### config.mk
export PLATFORM = ihp-sg13g2
export DESIGN_NAME = fp_addsub_pipe
export DESIGN_NICKNAME = d
export VERILOG_FILES = /design/src/rtl/fp_addsub_pipe.sv
export SDC_FILE = /design/constraint.sdc
export NUM_CORES = 1
export LEC_CHECK = 0
export BUFFER_PORTS_ARGS = -buffer_cell sg13g2_buf_2
export CORE_MARGIN = 20
export CORE_UTILIZATION = 57
export CTS_BUF_LIST = sg13g2_buf_8
export CTS_CLUSTER_SIZE = 8
export DETAILED_ROUTE_END_ITERATION = 12
export PLACE_DENSITY = 0.76
export SKIP_CTS_REPAIR_TIMING = 1
export SLEW_MARGIN = 15
export SYNTH_ARGS = -nofsm -noshare
export SYNTH_HDL_FRONTEND = slang
export SYNTH_SLANG_ARGS = --single-unit
### constraint.sdc
create_clock -name clk -period 7.7 [get_ports clk]
set_input_delay 0.77 -clock clk [delete_from_list [all_inputs] [get_ports clk]]
set_output_delay 0.77 -clock clk [all_outputs]
set_load 0.02 [all_outputs]
### src/rtl/fp_addsub_pipe.sv
// Three-stage pipelined floating-point add/subtract with valid/ready backpressure.
// Denormals flush to zero, rounding is truncation, infinities/NaNs force a signed infinity.
module fp_addsub_pipe #(
  parameter int EXP_W  = 8,
  parameter int FRAC_W = 23,
  parameter int TAG_W  = 4
) (
  input  logic                    clk,
  input  logic                    rst,
  input  logic                    in_valid,
  output logic                    in_ready,
  input  logic                    op,
  input  logic [EXP_W+FRAC_W:0]   a,
  input  logic [EXP_W+FRAC_W:0]   b,
  input  logic [TAG_W-1:0]        in_tag,
  output logic                    out_valid,
  input  logic                    out_ready,
  output logic [EXP_W+FRAC_W:0]   result,
  output logic [TAG_W-1:0]        out_tag,
  output logic                    flag_zero,
  output logic                    flag_ovf,
  output logic                    flag_uf
);

  localparam int W     = 1 + EXP_W + FRAC_W;
  localparam int MAN_W = FRAC_W + 1;
  localparam int SUM_W = FRAC_W + 2;
  localparam int LZ_W  = $clog2(MAN_W + 1);
  localparam int SE_W  = ((EXP_W > LZ_W) ? EXP_W : LZ_W) + 2;

  localparam logic [EXP_W-1:0]       EXP_ONES = '1;
  localparam logic [SUM_W-1:0]       SUM_ONE  = SUM_W'(1);
  localparam logic [LZ_W-1:0]        LZ_ONE   = LZ_W'(1);
  localparam logic signed [SE_W-1:0] SE_ONE   = SE_W'(1);
  localparam logic signed [SE_W-1:0] SE_ZERO  = '0;
  localparam logic signed [SE_W-1:0] EXP_MAX  = {{(SE_W-EXP_W){1'b0}}, EXP_ONES};

  typedef struct packed {
    logic [W-1:0] word;
    logic         zero;
    logic         ovf;
    logic         uf;
  } res_t;

  function automatic logic [LZ_W-1:0] lzc(input logic [MAN_W-1:0] x);
    logic [LZ_W-1:0] n;
    logic            found;
    n     = '0;
    found = 1'b0;
    for (int i = MAN_W - 1; i >= 0; i--) begin
      if (!found) begin
        if (x[i]) found = 1'b1;
        else      n = n + LZ_ONE;
      end
    end
    return n;
  endfunction

  // Saturating pack: exponent overflow becomes infinity, non-positive exponent flushes to signed zero.
  function automatic res_t pack_sat(input logic s, input logic signed [SE_W-1:0] e,
                                    input logic [FRAC_W-1:0] f);
    res_t r;
    r = '0;
    if (e >= EXP_MAX) begin
      r.word = {s, EXP_ONES, {FRAC_W{1'b0}}};
      r.ovf  = 1'b1;
    end else if (e <= SE_ZERO) begin
      r.word = {s, {(W-1){1'b0}}};
      r.uf   = 1'b1;
      r.zero = 1'b1;
    end else begin
      r.word = {s, e[EXP_W-1:0], f};
    end
    return r;
  endfunction

  logic vld_p0, vld_p1, vld_p2;
  logic ld_p0, ld_p1, ld_p2;

  assign ld_p2    = !vld_p2 || out_ready;
  assign ld_p1    = !vld_p1 || ld_p2;
  assign ld_p0    = !vld_p0 || ld_p1;
  assign in_ready = ld_p0;

  always_ff @(posedge clk) begin
    if (rst) begin
      vld_p0 <= 1'b0;
      vld_p1 <= 1'b0;
      vld_p2 <= 1'b0;
    end else begin
      if (ld_p0) vld_p0 <= in_valid;
      if (ld_p1) vld_p1 <= vld_p0;
      if (ld_p2) vld_p2 <= vld_p1;
    end
  end

  // ---- stage 1: unpack, flush denormals, order operands by magnitude ----
  logic             sa, sb_eff, a_big, a_inf, b_inf;
  logic [EXP_W-1:0] ea, eb;
  logic [FRAC_W-1:0] fa, fb;
  logic [MAN_W-1:0] man_a, man_b;

  assign {sa, ea, fa} = a;
  assign eb     = b[W-2:FRAC_W];
  assign fb     = b[FRAC_W-1:0];
  assign sb_eff = b[W-1] ^ op;
  assign man_a  = (ea == '0) ? '0 : {1'b1, fa};
  assign man_b  = (eb == '0) ? '0 : {1'b1, fb};
  assign a_big  = {ea, fa} >= {eb, fb};
  assign a_inf  = (ea == EXP_ONES);
  assign b_inf  = (eb == EXP_ONES);

  logic             sign_l_p0, sign_s_p0, spec_p0, spec_sign_p0;
  logic [EXP_W-1:0] exp_l_p0, shamt_p0;
  logic [MAN_W-1:0] man_l_p0, man_s_p0;
  logic [TAG_W-1:0] tag_p0;

  always_ff @(posedge clk) begin
    if (ld_p0 && in_valid) begin
      spec_p0      <= a_inf || b_inf;
      spec_sign_p0 <= a_inf ? sa : sb_eff;
      tag_p0       <= in_tag;
      if (a_big) begin
        sign_l_p0 <= sa;
        sign_s_p0 <= sb_eff;
        exp_l_p0  <= ea;
        shamt_p0  <= ea - eb;
        man_l_p0  <= man_a;
        man_s_p0  <= man_b;
      end else begin
        sign_l_p0 <= sb_eff;
        sign_s_p0 <= sa;
        exp_l_p0  <= eb;
        shamt_p0  <= eb - ea;
        man_l_p0  <= man_b;
        man_s_p0  <= man_a;
      end
    end
  end

  // ---- stage 2: align smaller mantissa (truncating) and add or subtract ----
  logic [SUM_W-1:0] man_l_ext, man_s_al, sum_s2;

  assign man_l_ext = {1'b0, man_l_p0};
  assign man_s_al  = (int'(shamt_p0) >= SUM_W) ? '0 : ({1'b0, man_s_p0} >> shamt_p0);
  assign sum_s2    = (sign_l_p0 == sign_s_p0) ? (man_l_ext + man_s_al)
                                              : (man_l_ext + (~man_s_al + SUM_ONE));

  logic             sign_p1, spec_p1, spec_sign_p1;
  logic [EXP_W-1:0] exp_p1;
  logic [SUM_W-1:0] sum_p1;
  logic [TAG_W-1:0] tag_p1;

  always_ff @(posedge clk) begin
    if (ld_p1 && vld_p0) begin
      sum_p1       <= sum_s2;
      sign_p1      <= sign_l_p0;
      exp_p1       <= exp_l_p0;
      spec_p1      <= spec_p0;
      spec_sign_p1 <= spec_sign_p0;
      tag_p1       <= tag_p0;
    end
  end

  // ---- stage 3: normalise, saturate and pack ----
  logic [LZ_W-1:0]        lz;
  logic signed [SE_W-1:0] exp_ext, lz_ext, exp_n;
  logic [FRAC_W-1:0]      frac_n;
  res_t                   res_s3;

  always_comb begin
    res_s3  = '0;
    lz      = lzc(sum_p1[MAN_W-1:0]);
    exp_ext = signed'({{(SE_W-EXP_W){1'b0}}, exp_p1});
    lz_ext  = signed'({{(SE_W-LZ_W){1'b0}}, lz});
    if (sum_p1[SUM_W-1]) begin
      exp_n  = exp_ext + SE_ONE;
      frac_n = sum_p1[FRAC_W:1];
    end else begin
      exp_n  = exp_ext - lz_ext;
      frac_n = sum_p1[FRAC_W-1:0] << lz;
    end
    if (spec_p1) begin
      res_s3.word = {spec_sign_p1, EXP_ONES, {FRAC_W{1'b0}}};
      res_s3.ovf  = 1'b1;
    end else if (sum_p1 == '0) begin
      res_s3.zero = 1'b1;
    end else begin
      res_s3 = pack_sat(sign_p1, exp_n, frac_n);
    end
  end

  res_t             res_p2;
  logic [TAG_W-1:0] tag_p2;

  always_ff @(posedge clk) begin
    if (ld_p2 && vld_p1) begin
      res_p2 <= res_s3;
      tag_p2 <= tag_p1;
    end
  end

  // Data registers carry no reset; outputs read as zero whenever no result is held.
  assign out_valid = vld_p2;
  assign result    = vld_p2 ? res_p2.word : '0;
  assign out_tag   = vld_p2 ? tag_p2      : '0;
  assign flag_zero = vld_p2 && res_p2.zero;
  assign flag_ovf  = vld_p2 && res_p2.ovf;
  assign flag_uf   = vld_p2 && res_p2.uf;

endmodule

### Word-level counts from Yosys, hierarchy flattened

Cells that the tools add are included.
Widths: inputs -> output; s select.

| operators by class | value |
|---|---|
| $add $sub $neg | 30 |
| order comparisons | 4 |
| equal/unequal tests | 3 |
| shift operators | 2 |
| multiplexer cells | 116 |
| bitwise gates (word level) | 2 |
| reductions and logical operators | 18 |

Operator list:

| operator | count |
|---|---|
| $mux 5 | 46 |
| $add 5x1->5 const B | 23 |
| $mux 24 | 4 |
| $mux 32 | 3 |
| $mux 31 | 2 |
| $mux 1 | 53 |
| $add 24x25->25 | 2 |
| $mux 25 | 2 |
| $ge 31x31->1 | 1 |
| $add 25x1->25 const B | 1 |
| $logic_not 25->1 | 1 |
| $not 25->25 | 1 |
| $shr 24x8->25 | 1 |
| $mux 23 | 1 |
| $shl 23x5->23 | 1 |
| $eq 8x8->1 const B | 2 |
| $logic_not 8->1 | 2 |
| $mux 8 | 2 |
| $sub 8x8->8 | 2 |
| $ge 10x9->1 const B | 1 |
| $le 10x1->1 const B | 1 |
| $mux 10 | 1 |
| $add 8x1->9 const B | 1 |
| $sub 8x5->9 | 1 |
| 10 further kinds | 20 |

| storage, ports and cells | value |
|---|---|
| flip-flop bits (word level) | 154 |
| output and inout port bits | 41 |
| word-level logic and storage cells | 200 |

### Depth between registers and ports, before layout

Gate-level depths: netlist of run 1.

| depth | value |
|---|---|
| depth after elaboration | 77 |
| depth in mapped cells | 29 |
| depth with buffers taken out | 17 |

### Worst setup path before layout of run 1

OpenSTA, ideal clock, no wires.

| path | value |
|---|---|
| kind | register -> register |
| from | register sum_p1[22] |
| to | register res_p2[6] in the netlist's numbering |
| library setup time | 129 ps |
| arrival time | 3040 ps |
| data required time | 7571 ps |
| path slack | 4531 ps |
| stages on the path, launching flop included | 28 |
| buffers on the path | 11 |
| clock period less this slack | 3169 ps |
| path through | dfrbpq_1 -> buf_8 -> or4_1 -> buf_4 -> nor3_2 -> and3_1 -> buf_2 -> nand3_1 -> buf_1 -> or3_1 -> buf_2 -> nor4_2 -> or2_1 -> buf_8 -> nand4_1 -> buf_4 -> a221oi_1 -> buf_2 -> a221oi_1 -> buf_4 -> o21ai_1 -> nand4_1 -> nand2_1 -> or3_1 -> nand4_1 -> buf_8 -> buf_16 -> o21ai_1 |

| between the ends | value |
|---|---|
| longest elaborated chain between the ends | 72 |
| elaborated cells between the ends (all ways) | 99 |

Ends and longest elaborated chain:

| element | line | RTL |
|---|---|---|
| start: declaration | 151 | `logic [SUM_W-1:0] sum_p1;` |
| start signal: assignment | 156 | `sum_p1 <= sum_s2;` |
| $mux 5 | 52 | `if (x[i]) found = 1'b1;` |
| $mux 5 | 51 | `if (!found) begin` |
| $add 5x1->5 | 53 | `else n = n + LZ_ONE;` |
| $mux 5 | 52 |  |
| $mux 5 | 51 |  |
| $add 5x1->5 | 53 |  |
| $mux 5 | 52 |  |
| $mux 5 | 51 |  |
| [... 56 more ...] | - |  |
| $mux 5 | 51 |  |
| $add 5x1->5 | 53 |  |
| $mux 5 | 52 |  |
| $mux 5 | 51 |  |
| $sub 8x5->9 | 180 | `exp_n = exp_ext - lz_ext;` |
| $mux 10 | 176 | `if (sum_p1[SUM_W-1]) begin` |
| $ge 10x9->1 / $le 10x1->1 (equally long branches) | 64, 67 |  |
| $reduce_or 4->1 (no line) | - |  |
| end signal: assignment | 198 | `res_p2 <= res_s3;` |
| end: declaration | 193 | `res_t res_p2;` |

Parallel ways exist; a longest one is shown, timed or not.
A chain may end at the register's enable or synchronous reset.

### Worst setup path in the final report of run 1

| path | value |
|---|---|
| from | register sum_p1[18] |
| to | register res_p2[23] in the netlist's numbering |

| between the ends | value |
|---|---|
| longest elaborated chain between the ends | 60 |
| elaborated cells between the ends (all ways) | 83 |

Ends and longest elaborated chain:

| element | line |
|---|---|
| $mux 5 | 52 |
| $mux 5 | 51 |
| $add 5x1->5 | 53 |
| $mux 5 | 52 |
| $mux 5 | 51 |
| $add 5x1->5 | 53 |
| $mux 5 | 52 |
| $mux 5 | 51 |
| [... 44 more ...] | - |
| $mux 5 | 51 |
| $add 5x1->5 | 53 |
| $mux 5 | 52 |
| $mux 5 | 51 |
| $sub 8x5->9 | 180 |
| $mux 10 | 176 |
| $ge 10x9->1 / $le 10x1->1 (equally long branches) | 64, 67 |
| $reduce_or 4->1 (no line) | - |

Parallel ways exist; a longest one is shown, timed or not.

==> results of run 1 <==
## critical path, cell delays in order (launching register included)
cell,delay [ps]
dfrbpq_1,250
nor2b_1,110
o21ai_1,120
a21oi_1,210
o21ai_1,240
nand4_1,310
a221oi_1,250
buf_1,230
o21ai_1,190
nand2_1,180
nand4_1,300
a221oi_1,380
a221oi_1,210
o21ai_1,150
nand4_1,250
nand2_1,90
or3_1,100
nand4_1,230
buf_1,200
buf_1,180
o21ai_1,120
## sequential cells by signal, indices dropped and copies added, names as in the netlist, 8 cells and up
register / flops
man_s_p0: 24
man_l_p0: 24
shamt_p0: 8
exp_l_p0: 8
res_p2: 35
exp_p1: 8
sum_p1: 25
## metal layers
layer   GRT usage (%)  part of all wire [%]  vias to the layer above
Metal5              0                  0.15                        -
Metal4         0.2526                   6.2                       12
Metal2          28.04                    50                     6819
Metal3          17.26                    43                      642
Metal1              -                     -                     7436
## cells by family (layout without fill, tap and decap cells)
logic type,count (synthesis),in the layout,share of synthesized area [%]
AOI/OAI and AO/OA,556,556,21.21
xor gates and xnor gates,70,70,3.814
DFF,154,154,28.32
buffers and inverters,404,406,11.56
and+or+nand+nor,772,772,25.37
other,1,154,0.02724
muxes,125,125,9.711
## synthesized netlist by cell type, drive strengths merged, types with 11 or more instances
library cell,count,area [um^2]
nor4,21,272.2
nand2,234,1706
or3,11,139.7
or2,19,172.4
and2,80,725.8
buf,302,2522
nor2,134,972.5
mux2,109,1978
nand3b,11,139.7
a21oi,151,1381
and4,11,159.7
dfrbpq,154,7544
a21o,36,459.0
nor2b,30,272.2
nor3,45,415.5
mux4,16,609.6
nand4,38,413.7
inv,102,557.0
a22oi,80,867.9
and3,16,203.2
nand2b,41,377.4
nand3,71,644.1
a221oi,59,856.4
o21ai,230,2087
xnor2,61,885.4
## power breakdown
group	switching, mW	internal [mW]	total, mW
clock	0.268	0.468	0.737
sequential	0.137	1.34	1.48
combinational	0.880	0.580	1.46
total	1.28	2.39	3.68
## metrics by stage
| stage | util [%] | power [mW] | setup WS [ps] | cell area, um^2 | std cells |
|---|---|---|---|---|---|
| after floorplan | - | 2.666 | 4531 | 27760 | 2235 |
| after global placement | 59.59 | 2.877 | 3505 | 27250 | 2182 |
| after detailed placement | 59.59 | 2.913 | 3390 | 27250 | 2182 |
| after CTS | 62.19 | 3.652 | 3356 | 28440 | 2237 |
| after global routing | 62.19 | 3.883 | 2783 | 28440 | 2237 |
| final | 62.19 | 3.676 | 3274 | 28440 | 2237 |
## worst max-delay path by stage
stage,to,cells past startpoint
after floorplan,res_p2[6],27
after global placement,res_p2[19],20
after detailed placement,res_p2[23],20
after CTS,res_p2[23],20
after global routing,res_p2[24],20
final,res_p2[23],20
## final cells by class
cell class              instances  share of cell area, %
clock buffers                  49                  4.065
clock inverters                 6                 0.1149
inverters                     102                  1.959
multi-input cells            1523                  56.32
flip-flops and latches        154                  26.53
tie cells                     154                  3.931
repair buffers                249                  7.076
==> results.md, run 1 <==
* Starting Density at between 50% and 60%
* Worst r2r src: sum_p1[18]
* Crit Path Category: flop to flop
* Tmin final at 4426 ps
* Post-DRT Antenna Nets at 0
* Worst Path Max Fanout at 8
* Power per cell area at 129.3 mW/mm^2
* Pleak at 1211 nW
* Setup Skew at between 7 and 8 ps
* Max Cap Viol at 0
* CP Data Required Time at between 7000 and 8000 ps
* Metal2 Wirelength at 28,600 um
* Worst hold slack at 278.1 ps
* RSZ-0062 raised after global routing: no
* Violated checks: max-fanout violations
* Detailed Route Iter0 Violations at between 1,000 and 1,500
* TritonCTS Buffers at ~50
* Top-Level Pins at 114
* Most common cell after layout, fill and taps aside: nand2_1
* Hold Path Class: flop to flop
* Vias in the first global route at about 14,000
* WHS Path Cells at 2
* Critical path launch point: sum_p1[18]
* Total Routing Usage GR at between 10% and 20%
* First-pass GRT wire length at around 90,000 um
* Metal3 wire length at about 25,000 um
* Synth Instances at between 2,000 and 2,500
* Most frequent cells in the layout: 232 x nand2_1, 230 x o21ai_1, 154 x dfrbpq_1, 154 x tiehi, 149 x a21oi_1
* Vias after detailed routing at between 10,000 and 15,000
* Die area at approximately 0.066 mm^2
* CTS root buffer: buf_8
* Htree depth at 5
* Clk Latency, worst-skew pair at around 310 ps
* Status: finished, violations left
* CTS tree: built
* # clock sinks at roughly 150
* Antenna Cells at 0
* Mapped cell area at around 0.027 mm^2
* N_taps at 0
* I/O Buffers at roughly 110
* Filler cell count at 2,515
* Hold EP: res_p2[16]
* Initial antenna violation count at 0
* WL/cell at ~25 um
* Fin crit share at between 50% and 60%
* Vias per cell at between 6 and 7
* Die height at 256.2 um
* FF-to-FF setup slack at between 3000 and 4000 ps
* Clk slew on worst S/H paths at ~30 ps
* Die Width at 256.2 um
* Worst Tran Pin Value at 614.1 ps
* Beginning of the worst hold path: res_p2[16]
* Core area at between 0.04 and 0.05 mm^2
* Total gr overflow at 0
* Layout area overhead at 6.714%
* Synth Flop Type: dfrbpq_1
* DR pass1 iterations at 5
* Synthesis warning total at 1
* Reg2reg end: res_p2[23]
* TNS Setup at 0 ps
* Nets at about 2,300
* GP Congestion at 0.5314
* Site row count at 56
* Routed wl Metal4 at 3520 um
* Multi-input gate area at 0.01602 mm^2
* WL final at between 50,000 and 60,000 um
* DRC at 0
* Rel. slew slack at ~76%
* Yosys reg bits at around 150
* DP HPWL at between 40,000 and 50,000 um
* Crit. End Element: flop
* Final setup viols at 0
* FMAX at ~230 MHz
* Worst ir drop on vdd at roughly 3.1 mV
* Syn_area_per_cell at between 10 and 15 um^2
* Layout cell share with drive strength beyond 1 at 7.778%
* Largest net degree at the start of global routing at 17
* Post-synthesis cell type count at 39
* Final Hold Vio Count at 0
* Storage cell area at roughly 0.0075 mm^2
* Critical path startpoint category: flop
* Seq/Total Area, Yosys at between 20% and 30%
* Crit path DAT at 4600 ps
* Clock buffer depth at 3
* Worst r2r path cells at 20
* Fin. max-slew vios at 0
* Max-fanout violation count at 1
Power figures use the tool's default switching activity.
==> run 2: changes to the inputs <==
- clock period: 7.7 -> 4.4 ns (I/O delays scaled with it)
==> results.md, run 2 (synthesis gave the netlist of run 1 again) <==
* DP HPWL at approximately 46,000 um
* Top flop regs: res_p2 (35), sum_p1 (25)
* Beginning of the worst hold path: rst
* Die Width at approximately 260 um
* CTS tree: built
* Antenna Cells at 0
* CTS root buffer: buf_8
* Die area at roughly 0.066 mm^2
* Critical path startpoint category: flop
* Core area at 0.04572 mm^2
* Clk Latency, worst-skew pair at roughly 300 ps
* Crit. End Element: flop
* Setup Skew at ~9.1 ps
* Detailed Route Iter0 Violations at about 1,000
* DRC at 0
* WL/cell at ~25 um
* Worst r2r path cells at 20
* Hold Path Class: input port to flop
* Fin crit share at around nine tenths
* Violated checks: max-fanout violations
* Final Hold Vio Count at 0
* PnR worst setup slack at slightly below 400 ps
* Top-Level Pins at between 100 and 150
* Layout area overhead at 7.082%
* Most frequent cells in the layout: 232 x nand2_1, 230 x o21ai_1, 154 x dfrbpq_1, 154 x tiehi, 149 x a21oi_1
* Critical path, cell by cell: nor2b_1 > o21ai_1 > a21o_1 > o21ai_1 > nand4_1 > a221oi_1 > or4_1 > nand3_1 > a22oi_1 > a221oi_1 > buf_2 > a221oi_1 > or3_1 > nand4_1 > nand2_1 > or3_1 > nand4_1 > buf_1 > buf_1 > o21ai_1
* Nets at about 2,300
* Total gr overflow at 0
* Total Routing Usage GR at approximately 11%
* Largest net degree at the start of global routing at 17
* Worst r2r src: sum_p1[18]
* Layout cell share with drive strength beyond 1 at 7.822%
* WL final at roughly 56,000 um
* I/O Buffers at between 100 and 150
* WHS Path Cells at 2
* Top reg by flops: res_p2
* N_taps at 0
* DR pass1 iterations at 5
* Vias after detailed routing at 14,860
* Pleak at approximately 1200 nW
* First-pass GRT wire length at just under 90,000 um
* Crit path DAT at 4190 ps
* Htree depth at 5
* Post-DRT Antenna Nets at 0
* Max reg flops at 35
* CP Data Required Time at about 4600 ps
* FMAX at approximately 250 MHz
* Power per cell area at 225.6 mW/mm^2
* Max Cap Viol at 0
* Tmin final at about 4000 ps
* Worst Tran Pin Value at about 540 ps
* Worst path slowest cell: a221oi_1
* Filler cell count at 2,514
* TritonCTS Buffers at 49
* Initial antenna violation count at 0
* Site row count at between 50 and 60
* RSZ-0062 raised after global routing: no
* Worst Path Max Fanout at 7
* FF-to-FF setup slack at between 300 and 400 ps
* TNS Setup at 0 ps
* Clock buffer depth at 3
* Max incr delay on CP at ~400 ps
* Most common cell after layout, fill and taps aside: nand2_1
* Final setup viols at 0
* Worst ir drop on vdd at about 5.0 mV
* Hold EP: vld_p1
* Vias per cell at around 6.6
* Status: finished, violations left
* GP Congestion at 0.5322
* Die height at approximately 260 um
* Max-fanout violation count at 1
* Multi-input gate area at between 0.015 and 0.02 mm^2
* Rel. slew slack at 78.58%
* Reg2reg end: res_p2[22]
* # clock sinks at 154
* Fin. max-slew vios at 0
* Starting Density at between 50% and 60%
* Storage cell area at ~0.0075 mm^2
* Clk slew on worst S/H paths at roughly 30 ps
* Vias in the first global route at roughly 14,000
* Crit Path Category: flop to flop
* Setup WS pre-CTS at 276.2 ps
## run 2: changes by cell type in the layout (fill, tap and decap cells not counted)
cell,change
buf_2,+2
buf_1,+11
## run 2: where the power goes
part           total [mW]  internal [mW]  switching [mW]
clock network        1.28          0.819           0.460
registers            2.59           2.35           0.242
logic                2.57           1.03            1.54
total                6.44           4.20            2.24
## run 2: through the flow
step	hold WS, ps	total power [mW]	cell area, um^2	util, %	instances
after global routing	243.2	6.812	28530	62.40	2250
after detailed placement	277.5	5.105	27300	59.72	2190
after CTS	247.0	6.392	28490	62.32	2245
after floorplan	260.9	4.665	27760	-	2235
final	275.7	6.437	28530	62.40	2250
after global placement	271.6	5.034	27300	59.72	2190
## run 2: per-layer routing
metal   share of wire (%)  routed length (um)  vias up  track usage [%]
Metal5              0.021                  12        -                0
Metal4                7.0                3931        3           0.5052
Metal3                 42               23710      640            16.68
Metal2                 51               28770     6743            28.50
Metal1                  -                   -     7471                -
## run 2: area by class of cell
cell class | count | area share [%]
inverters | 102 | 1.952
flip-flops and latches | 154 | 26.44
repair buffers | 262 | 7.395
multi-input cells | 1523 | 56.13
clock buffers | 49 | 4.051
tie cells | 154 | 3.917
clock inverters | 6 | 0.1145
## run 2: worst max path at each step
| stage | start | to |
|---|---|---|
| after floorplan | sum_p1[22] | res_p2[6] |
| after global placement | sum_p1[18] | res_p2[21] |
| after detailed placement | sum_p1[18] | res_p2[22] |
| after CTS | sum_p1[18] | res_p2[22] |
| after global routing | sum_p1[18] | res_p2[22] |
| final | sum_p1[18] | res_p2[22] |
## run 2: critical path, delay by kind of cell, from the launching register on
kind,cells,cell delay (ps)
AND/OR/NAND/NOR,9,1580
buffers and inverters,3,460
AO/OA/AOI/OAI,8,1560
flip-flops,1,260
==> run 3: changes to the inputs <==
- clock period: 4.4 -> 4.15 ns (I/O delays scaled with it)
==> results.md, run 3 (synthesis gave the netlist of run 1 again) <==
* Site row count at 56
* Pleak at approximately 1200 nW
* Nets at between 2,000 and 2,500
* Violated checks: max-fanout violations
* Vias per cell at between 6 and 7
* N_taps at 0
* CP Data Required Time at about 4300 ps
* Max-fanout violation count at 1
* FMAX at approximately 260 MHz
* Starting Density at between 50% and 60%
* Rel. slew slack at 81.24%
* Crit Path Category: flop to flop
* Tmin final at 3874 ps
* Worst Path Max Fanout at 7
* Clock buffer depth at 3
* Htree depth at 5
* Max incr delay on CP at 290 ps
* TritonCTS Buffers at about 50
* Max Cap Viol at 0
* Setup Skew at 9.775 ps
* Critical path, cell by cell: or4_1 > nor4_2 > nand2b_2 > nand3_1 > and2_1 > a221oi_1 > buf_1 > nor4_2 > or2_1 > nand4_1 > a221oi_1 > buf_2 > or4_1 > nand4_1 > xnor2_1 > or4_1 > or3_1 > nand4_1 > buf_4 > buf_1 > buf_2 > o21ai_1
* Antenna Cells at 0
* Filler cell count at between 2,000 and 3,000
* Worst Tran Pin Value at around 470 ps
* I/O Buffers at approximately 110
* Post-DRT Antenna Nets at 0
* Most frequent cells in the layout: 231 x nand2_1, 230 x o21ai_1, 158 x buf_1
* DRC at 0
* Worst path slowest cell: or4_1
* Clk Latency, worst-skew pair at 310 ps
* Vias in the first global route at 14,060
* Total Routing Usage GR at between 10% and 20%
* DR pass1 iterations at 5
* Total gr overflow at 0
* GP Congestion at between 0.5 and 0.6
* CTS tree: built
* Detailed Route Iter0 Violations at approximately 1,000
* Worst ir drop on vdd at about 13 mV
* # clock sinks at ~150
* Die height at about 260 um
* Crit path DAT at 4060 ps
* DP HPWL at between 40,000 and 50,000 um
* Crit. End Element: flop
* First-pass GRT wire length at ~89,000 um
* Worst hold slack at roughly 240 ps
* Die Width at roughly 260 um
* Top reg by flops: res_p2
* Fin. max-slew vios at 0
* Top-Level Pins at ~110
* Most common cell after layout, fill and taps aside: nand2_1
* Status: finished, violations left
* Die area at approximately 0.066 mm^2
* Power per cell area at between 200 and 250 mW/mm^2
* WL/cell at 25.40 um
* Clk slew on worst S/H paths at roughly 30 ps
* Initial antenna violation count at 0
* Max reg flops at 35
* Core area at ~0.046 mm^2
* Final setup viols at 0
* Total Power at 6.879 mW
* Final Hold Vio Count at 0
* Fin crit share at about 93%
* Largest net degree at the start of global routing at 17
* Layout cell share with drive strength beyond 1 at under 10%
* Vias after detailed routing at between 10,000 and 15,000
* WL final at roughly 58,000 um
* Layout area overhead at 7.695%
* CTS root buffer: buf_8
* Top flop regs: res_p2 (35), sum_p1 (25)
* Post-Layout Cell Count at 2,267
* Critical path startpoint category: flop
* Placed Cells at roughly 2,200
* Hold Path Class: input port to flop
## run 3: cell count changes in the layout (fill, tap and decap cells not counted), sizes merged
cell / before / now
buf: 311 / 328
## run 3: critical path: cells and delay by family (launching register included)
family / cells / cell delay (ps)
and+or+nand+nor: 13 / 2220
buffers and inverters: 5 / 680
AOI/OAI and AO/OA: 3 / 490
DFF: 1 / 230
xor gates and xnor gates: 1 / 130
## run 3: final timing paths
check,start,end,slack [ps],cells past startpoint
worst max-delay path,sum_p1[22],res_p2[21],280,22
worst min register to register,res_p2[15],res_p2[15],280,2
worst min-delay path,rst,vld_p0,240,2
worst max register to register,sum_p1[22],res_p2[21],280,22
## run 3: metrics by stage
step / TNS (ps) / cell area, um^2 / utilization, % / setup WS [ps]
floorplan: 0 / 27760 / - / 980.9
global placement: 0 / 27330 / 59.78 / 338.6
detailed placement: 0 / 27330 / 59.78 / 106.3
CTS: 0 / 28520 / 62.38 / 69.53
global route: -405.1 / 28700 / 62.76 / -56.74
finish: 0 / 28700 / 62.76 / 275.5
## run 3: where the power goes
part | total [mW] | internal, mW | switching, mW
Combinational | 2.77 | 1.10 | 1.66
Clock | 1.36 | 0.868 | 0.489
Sequential | 2.75 | 2.49 | 0.261
Total | 6.88 | 4.46 | 2.41
## run 3: final cells by class
cell class / instances / area [um^2] / share of cell area [%]
Inverter: 102 / 557.0 / 1.941
Timing Repair Buffer: 279 / 2264 / 7.891
Multi-Input combinational cell: 1523 / 16020 / 55.84
Clock buffer: 49 / 1156 / 4.028
Tie cell: 154 / 1118 / 3.895
Sequential cell: 154 / 7544 / 26.29
Clock inverter: 6 / 32.66 / 0.1138
## run 3: layer usage
metal   routed length (um)  part of all wire [%]  GRT usage [%]
Metal4                4110                   7.1         0.5650
Metal3               24380                    42          16.97
Metal2               29050                    50          28.54
Metal5                  39                 0.068              0
